==> src/rtl/bus_grant_scheduler_pkg.sv <==
// ---------------------------------------------------------------------------
// bus_grant_scheduler_pkg
// Shared bus package: bus message codes, scheduler FSM state encodings and
// a ceil-log2 helper used to size index vectors.
// No ports (package).
// ---------------------------------------------------------------------------
package bus_grant_scheduler_pkg;

  // Bus message codes carried on the snoop bus once a cache owns it.
  typedef enum logic [2:0] {
    MSG_NOP       = 3'd0,
    MSG_READ      = 3'd1,
    MSG_READX     = 3'd2,
    MSG_UPGRADE   = 3'd3,
    MSG_WRITEBACK = 3'd4
  } bus_msg_e;

  // Scheduler FSM encodings (legacy-compatible constants).
  localparam logic [1:0] ST_IDLE = 2'd0;
  localparam logic [1:0] ST_BUSY = 2'd1;
  localparam logic [1:0] ST_GAP  = 2'd2;

  // Ceil(log2(value)), never less than 1 so a vector is always declarable.
  function automatic int bus_log2(input int value);
    int r;
    r = 1;
    for (int i = 1; i < 31; i++) begin
      if ((1 << i) < value) r = i + 1;
    end
    return r;
  endfunction

endpackage

==> src/rtl/bus_grant_scheduler_if.sv <==
// ---------------------------------------------------------------------------
// bus_grant_scheduler_if
// Request/grant bundle between the L1 caches and the bus grant scheduler.
//   req         caches -> scheduler  per-cache request level
//   done        caches -> scheduler  per-cache end-of-transaction pulse
//   grant       scheduler -> caches  one-hot grant
//   grant_idx   scheduler -> caches  binary owner index
//   grant_valid scheduler -> caches  a cache owns the bus
//   timeout_err scheduler -> caches  forced-release pulse
// Modports: master (cache side), slave (scheduler side).
// ---------------------------------------------------------------------------
interface bus_grant_scheduler_if
  import bus_grant_scheduler_pkg::*;
#(
  parameter int NUM_CACHES = 4
) ();
  localparam int IDX_W = bus_log2(NUM_CACHES);

  logic [NUM_CACHES-1:0] req;
  logic [NUM_CACHES-1:0] done;
  logic [NUM_CACHES-1:0] grant;
  logic [IDX_W-1:0]      grant_idx;
  logic                  grant_valid;
  logic                  timeout_err;

  modport master (
    output req, done,
    input  grant, grant_idx, grant_valid, timeout_err
  );

  modport slave (
    input  req, done,
    output grant, grant_idx, grant_valid, timeout_err
  );
endinterface

==> src/rtl/bus_grant_scheduler_rr_select.sv <==
// ---------------------------------------------------------------------------
// rr_select
// Combinational round-robin pick: first asserted req at or after rr_ptr,
// searching upward and wrapping NUM_CACHES-1 -> 0.
//   req     input   NUM_CACHES  request vector
//   rr_ptr  input   IDX_W       search start
//   idx     output  IDX_W       selected index (0 when none)
//   valid   output  1           some request found
// ---------------------------------------------------------------------------
module rr_select
  import bus_grant_scheduler_pkg::*;
#(
  parameter int NUM_CACHES = 4,
  parameter int IDX_W      = 2
) (
  input  logic [NUM_CACHES-1:0] req,
  input  logic [IDX_W-1:0]      rr_ptr,
  output logic [IDX_W-1:0]      idx,
  output logic                  valid
);
  int               cand;
  logic [IDX_W-1:0] cand_idx;

  always_comb begin
    idx      = '0;
    valid    = 1'b0;
    cand     = 0;
    cand_idx = '0;
    for (int i = 0; i < NUM_CACHES; i++) begin
      cand = int'(rr_ptr) + i;
      if (cand >= NUM_CACHES) cand = cand - NUM_CACHES;
      cand_idx = cand[IDX_W-1:0];
      if (!valid && req[cand_idx]) begin
        valid = 1'b1;
        idx   = cand_idx;
      end
    end
  end
endmodule

==> src/rtl/one_hot_encoder.sv <==
// ---------------------------------------------------------------------------
// one_hot_encoder
// Binary index to one-hot vector; all zero when en is low.
//   idx      input   IDX_W  binary index
//   en       input   1      enable
//   one_hot  output  WIDTH  decoded vector
// ---------------------------------------------------------------------------
module one_hot_encoder #(
  parameter int WIDTH = 4,
  parameter int IDX_W = 2
) (
  input  logic [IDX_W-1:0] idx,
  input  logic             en,
  output logic [WIDTH-1:0] one_hot
);
  assign one_hot = en ? (WIDTH'(1) << idx) : '0;
endmodule

==> src/rtl/bus_grant_scheduler.sv <==
// ---------------------------------------------------------------------------
// bus_grant_scheduler
// Round-robin bus arbiter for NUM_CACHES L1 caches with a one-cycle GAP
// between owners (two-cycle turnaround including the IDLE arbitration cycle).
//
//   state | meaning
//   IDLE  | no owner; arbitrate from rr_ptr
//   BUSY  | owner holds the bus until done, req drop or timeout
//   GAP   | one dead cycle after release, then IDLE
//
// Ports:
//   clock  input  rising-edge clock
//   reset  input  synchronous, active-high
//   bus    bus_grant_scheduler_if.slave (req, done in; grant, grant_idx,
//          grant_valid, timeout_err out)
// Build option: define BUS_TIMEOUT_EN to bound ownership at TIMEOUT_CYCLES
// BUSY cycles; otherwise ownership is unbounded and timeout_err is 0.
// ---------------------------------------------------------------------------
module bus_grant_scheduler
  import bus_grant_scheduler_pkg::*;
#(
  parameter int NUM_CACHES     = 4,
  parameter int TIMEOUT_CYCLES = 64
) (
  input  logic                  clock,
  input  logic                  reset,
  bus_grant_scheduler_if.slave  bus
);
  localparam int IDX_W = bus_log2(NUM_CACHES);

  logic [1:0]       state;
  logic [IDX_W-1:0] rr_ptr;
  logic [IDX_W-1:0] owner_idx;
  logic             owner_valid;
  logic [IDX_W-1:0] sel_idx;
  logic             sel_valid;
  logic             owner_done;
  logic             owner_req;
  logic             timeout_hit;
  logic             release_bus;
  logic [IDX_W-1:0] next_ptr;

  rr_select #(
    .NUM_CACHES (NUM_CACHES),
    .IDX_W      (IDX_W)
  ) u_rr_select (
    .req    (bus.req),
    .rr_ptr (rr_ptr),
    .idx    (sel_idx),
    .valid  (sel_valid)
  );

  // owner_idx is held at 0 whenever owner_valid is low, so the decoded grant
  // and grant_idx are consistent by construction.
  one_hot_encoder #(
    .WIDTH (NUM_CACHES),
    .IDX_W (IDX_W)
  ) u_one_hot_encoder (
    .idx     (owner_idx),
    .en      (owner_valid),
    .one_hot (bus.grant)
  );

  assign owner_done  = bus.done[owner_idx];
  assign owner_req   = bus.req[owner_idx];
  assign release_bus = owner_done | ~owner_req | timeout_hit;
  assign next_ptr    = (owner_idx == IDX_W'(NUM_CACHES - 1)) ? '0
                                                            : owner_idx + IDX_W'(1);

  always_ff @(posedge clock) begin
    if (reset) begin
      state       <= ST_IDLE;
      rr_ptr      <= '0;
      owner_idx   <= '0;
      owner_valid <= 1'b0;
    end else begin
      case (state)
        ST_IDLE: begin
          if (sel_valid) begin
            state       <= ST_BUSY;
            owner_idx   <= sel_idx;
            owner_valid <= 1'b1;
          end
        end
        ST_BUSY: begin
          if (release_bus) begin
            state       <= ST_GAP;
            owner_idx   <= '0;
            owner_valid <= 1'b0;
            rr_ptr      <= next_ptr;
          end
        end
        ST_GAP: begin
          state <= ST_IDLE;
        end
        default: begin
          state       <= ST_IDLE;
          owner_idx   <= '0;
          owner_valid <= 1'b0;
        end
      endcase
    end
  end

  assign bus.grant_idx   = owner_idx;
  assign bus.grant_valid = owner_valid;

`ifdef BUS_TIMEOUT_EN
  localparam int CNT_W = bus_log2(TIMEOUT_CYCLES);

  logic [CNT_W-1:0] busy_cnt;
  logic             timeout_err_q;

  // Counter is 0 in the first BUSY cycle, so reaching TIMEOUT_CYCLES-1
  // means the owner has had exactly TIMEOUT_CYCLES cycles.
  assign timeout_hit = (state == ST_BUSY) && (busy_cnt == CNT_W'(TIMEOUT_CYCLES - 1));

  always_ff @(posedge clock) begin
    if (reset) begin
      busy_cnt      <= '0;
      timeout_err_q <= 1'b0;
    end else begin
      timeout_err_q <= 1'b0;
      if (state == ST_IDLE && sel_valid) begin
        busy_cnt <= '0;
      end else if (state == ST_BUSY && !release_bus) begin
        busy_cnt <= busy_cnt + CNT_W'(1);
      end
      // Only a release caused purely by the timeout is flagged; the pulse
      // lands in the GAP cycle.
      if (timeout_hit && owner_req && !owner_done) begin
        timeout_err_q <= 1'b1;
      end
    end
  end

  assign bus.timeout_err = timeout_err_q;
`else
  assign timeout_hit     = 1'b0;
  assign bus.timeout_err = 1'b0;
`endif

endmodule

==> src/flat_wrapper.sv <==
// flat-port wrapper written by rule: the top's interface ports become plain ports
module bus_grant_scheduler_flat import bus_grant_scheduler_pkg::*;
#(
  parameter int NUM_CACHES     = 4,
  parameter int TIMEOUT_CYCLES = 64
)
  (clock, reset, bus_req, bus_done, bus_grant, bus_grant_idx, bus_grant_valid, bus_timeout_err);
  bus_grant_scheduler_if #(.NUM_CACHES(NUM_CACHES)) bus_i ();
  input  logic clock;
  input  logic reset;
  input wire logic [$bits(bus_i.req)-1:0] bus_req;
  input wire logic [$bits(bus_i.done)-1:0] bus_done;
  output wire logic [$bits(bus_i.grant)-1:0] bus_grant;
  output wire logic [$bits(bus_i.grant_idx)-1:0] bus_grant_idx;
  output wire logic [$bits(bus_i.grant_valid)-1:0] bus_grant_valid;
  output wire logic [$bits(bus_i.timeout_err)-1:0] bus_timeout_err;
  assign bus_i.req = bus_req;
  assign bus_i.done = bus_done;
  assign bus_grant = bus_i.grant;
  assign bus_grant_idx = bus_i.grant_idx;
  assign bus_grant_valid = bus_i.grant_valid;
  assign bus_timeout_err = bus_i.timeout_err;
  bus_grant_scheduler #(.NUM_CACHES(NUM_CACHES), .TIMEOUT_CYCLES(TIMEOUT_CYCLES)) u_core (.clock(clock), .reset(reset), .bus(bus_i));
endmodule
==> config.mk <==
export PLATFORM = asap7
export DESIGN_NAME = bus_grant_scheduler_flat
export DESIGN_NICKNAME = d
export VERILOG_FILES = /design/src/rtl/bus_grant_scheduler_pkg.sv /design/src/rtl/bus_grant_scheduler_if.sv /design/src/rtl/bus_grant_scheduler_rr_select.sv /design/src/rtl/one_hot_encoder.sv /design/src/rtl/bus_grant_scheduler.sv /design/src/flat_wrapper.sv
export SDC_FILE = /design/constraint.sdc
export NUM_CORES = 1
export LEC_CHECK = 0
export BUFFER_PORTS_ARGS = -buffer_cell BUFx2_ASAP7_75t_R
export CORE_AREA = 1 1 5.1 5.3
export CORNER = BC
export CTS_CLUSTER_DIAMETER = 40
export CTS_CLUSTER_SIZE = 10
export DETAILED_ROUTE_END_ITERATION = 8
export DIE_AREA = 0 0 6.1 6.3
export GPL_ROUTABILITY_DRIVEN = 1
export PLACE_DENSITY = 0.84
export SYNTH_ARGS = -nofsm -noshare
export SYNTH_HDL_FRONTEND = slang
export SYNTH_SLANG_ARGS = --single-unit
==> constraint.sdc <==
# times in ps, capacitances in fF
create_clock -name clock -period 210 [get_ports clock]
set_input_delay 63 -clock clock [delete_from_list [all_inputs] [get_ports clock]]
set_output_delay 63 -clock clock [all_outputs]
set_load 1 [all_outputs]
==> qor.txt <==
GP Congestion = 0.4816
Hold Path Stages = 2
Final period utilization = 0.9741
Worst vdd ir = 0.004796 V
Placed insts = 115
Crit-path cells = INVx2, AND3x1, BUFx2
Proportion of layout cells with a drive suffix above 1 = 0.4270
Max Transition Viols Final = 0
Largest net degree at the start of global routing = 11
Clk Latency, worst-skew pair = 28 ps
Reg2Reg Setup Slack = 40 ps
Post-synth top cells = INVx1 (14), OA211x2 (8), DFFHQNx1 (7)
Final antenna-violating net count = 0
Num rows = 15
Status = finished, final reports clean
R2r endpoint = u_core.rr_ptr[1]
Core ar. = 16.40 um2
Area contributors post-synth = DFFHQNx1 (25%), OA211x2 (12%), INVx1 (7.6%), AND3x1 (6.5%), OR3x1 (5.4%)
Cell variety after synth = 25
Starting density of the core = 0.4934
Min-delay src = reset
Port bufs = 16
Critical Path Start Type = flop
FF-to-FF Start = u_core.bus.grant_idx[1]
RSZ-0062 raised after global routing = no
Vias = 713
Dpl ws = 22.05 ps
Die X-Extent = 6.100 um
Max-slew headroom = 0.7779
Hold Path Class = in2reg
Final setup viols = 0
Net Count, Synth = 83
Full die area = 38.43 um2
GR Util All Layers = 0.05582
Post-CTS setup buffers = 0
Vias in the first global route = 633
Die Y-Extent = 6.300 um
Setup TNS = 0 ps
Dominant synthesized flop cell = DFFHQNx1
# clock sinks = 7
Area grow syn2layout = 23.96%
Ant diodes = 0
Clock root buffer = BUFx2
Top-count cell post-synth = INVx1
Top-area cell type share of the netlist area = 0.2523
DR pass1 iterations = 2
WS Path Type = reg2out
WHS = 47.29 ps
LEAKAGE = 0.005763 uW
CTS tree = done
Reg area = 2.056 um2
Hold EP = u_core.state[0]
Dpl hpwl = 129.3 um
Pwr/cell area = 19000 nW/um2
Nets = 100
Worst-path fanout max = 10
Area of the multi-input gates = 4.811 um2
Crit. End Element = output pin
Initial DRC count = 25
Remaining global-route overflow = 0
Vias/cell = 5.992
Clock Skew = 1.311 ps
Clk pin slew, worst setup/hold paths = 11 ps
Slowest-stage cell, CP = DFFHQNx2
IO Pins = 18
CP Data Required Time = 147 ps
CP peak stage delay = 58 ps
Synth Warn # = 1
Post-Syn Area = 8.092 um2
CTS buffer count = 3
H-tree depth = 1
CP arrival = 142 ps
Reg2Reg Depth = 5
Post-DR wirelength/cell = 1.387 um
Synth Area per Inst = 0.1108 um2
Worst slew pin tran = 71.07 ps
Mapped Cells = 73
Sequential fraction of the synthesis area = 0.2523
# hold bufs at CTS = 0
Final hold violation count = 0
Area leader, netlist = DFFHQNx1
Asr flop ratio synth = 0
Synthesized flop and latch total = 7
Layout Cells excl Fill = 119
Clock Tree Buf Depth = 2
Filler instances = 99
Max Fclk = 4.889 GHz
Final WS setup = 5.447 ps
Routed Wire Length = 165 um
First-pass GRT wire length = 272 um
Minimum clock period = 204.6 ps
Max-cap violations = 0
# DRC = 0
[layer usage]
metal  wire [um]  track usage
M5             5      0.02394
M2            64       0.1202
M6             0            0
M4            16      0.02523
M3            79       0.1050
M7             0            0
[critical path: cells and delay by family (launching register included)]
kind | cells | cell delay (ps)
flip-flops | 1 | 58
buffers and inverters | 2 | 32
AND/OR/NAND/NOR | 1 | 20
[final cells by class]
type / instances / area share
timing repair buffer: 16 / 0.1163
inverter: 16 / 0.07849
clock buffer: 4 / 0.02907
multi-input combinational: 45 / 0.4797
tie: 1 / 0.004360
sequential: 7 / 0.2049
tap: 30 / 0.08721
[power by group]
| part | switching, uW | internal [uW] |
|---|---|---|
| sequential | 14.9 | 63.1 |
| clock | 19.2 | 25.1 |
| combinational | 31.2 | 37.2 |
| total | 65.2 | 125 |
[per-stage QoR]
stage	utilization	area, um2	power (uW)
after floorplan	-	8.092	133.4
after global placement	0.5929	9.725	146.1
after detailed placement	0.5929	9.725	147.1
after CTS	0.6116	10.03	190.2
after global routing	0.6116	10.03	196.7
final	0.6116	10.03	190.6
[repair_timing]
action | 4_1_cts | 5_1_grt
setup endpoints to repair | 1 | 0
gates resized for setup | 1 | 0
endpoints found under the hold margin | 0 | 0
[worst max-delay path by stage]
stage,startpoint,end,slack (ps),depth (start not counted)
after floorplan,bus_done[1],u_core.rr_ptr[0],43,5
after CTS,u_core.bus.grant_idx[0],bus_grant[1],7,3
final,u_core.bus.grant_idx[0],bus_grant[1],5,3
after detailed placement,bus_req[1],u_core.bus.grant_idx[1],22,6
after global routing,u_core.bus.grant_idx[0],bus_grant[1],3,3
after global placement,bus_req[1],u_core.bus.grant_idx[1],23,6
[placed cells by master, fill, tap and decap left out]
master    count
AND2x2        1
AND3x1        6
AND3x2        2
AND4x1        1
AO21x1        3
AO22x1        1
AO32x1        1
AOI21x1       3
BUFx2        20
DFFHQNx1      6
DFFHQNx2      1
INVx1        14
INVx2         1
INVx6         1
NAND3x1       1
NOR2x1        2
NOR3x1        2
OA211x2       8
OA21x2        3
OR3x1         5
OR4x1         3
OR5x1         2
TIELOx1       1
XOR2x2        1
[registers in the layout, summed over array words and instances (netlist names)]
| register | flops |
|---|---|
| u_core.state | 2 |
| u_core.rr_ptr | 2 |
| u_core.bus.grant_valid | 1 |
| u_core.bus.grant_idx | 2 |
[cells by family (layout without fill, tap and decap cells)]
group,after synthesis,count (layout),share of synthesized area
simple gates,25,25,0.3153
buf+inv,20,36,0.1477
compound gates,19,19,0.2595
flops,7,7,0.2523
other cells,1,1,0.005405
xor+xnor,1,1,0.01982
Note: power is estimated with default switching activity, not from simulation.
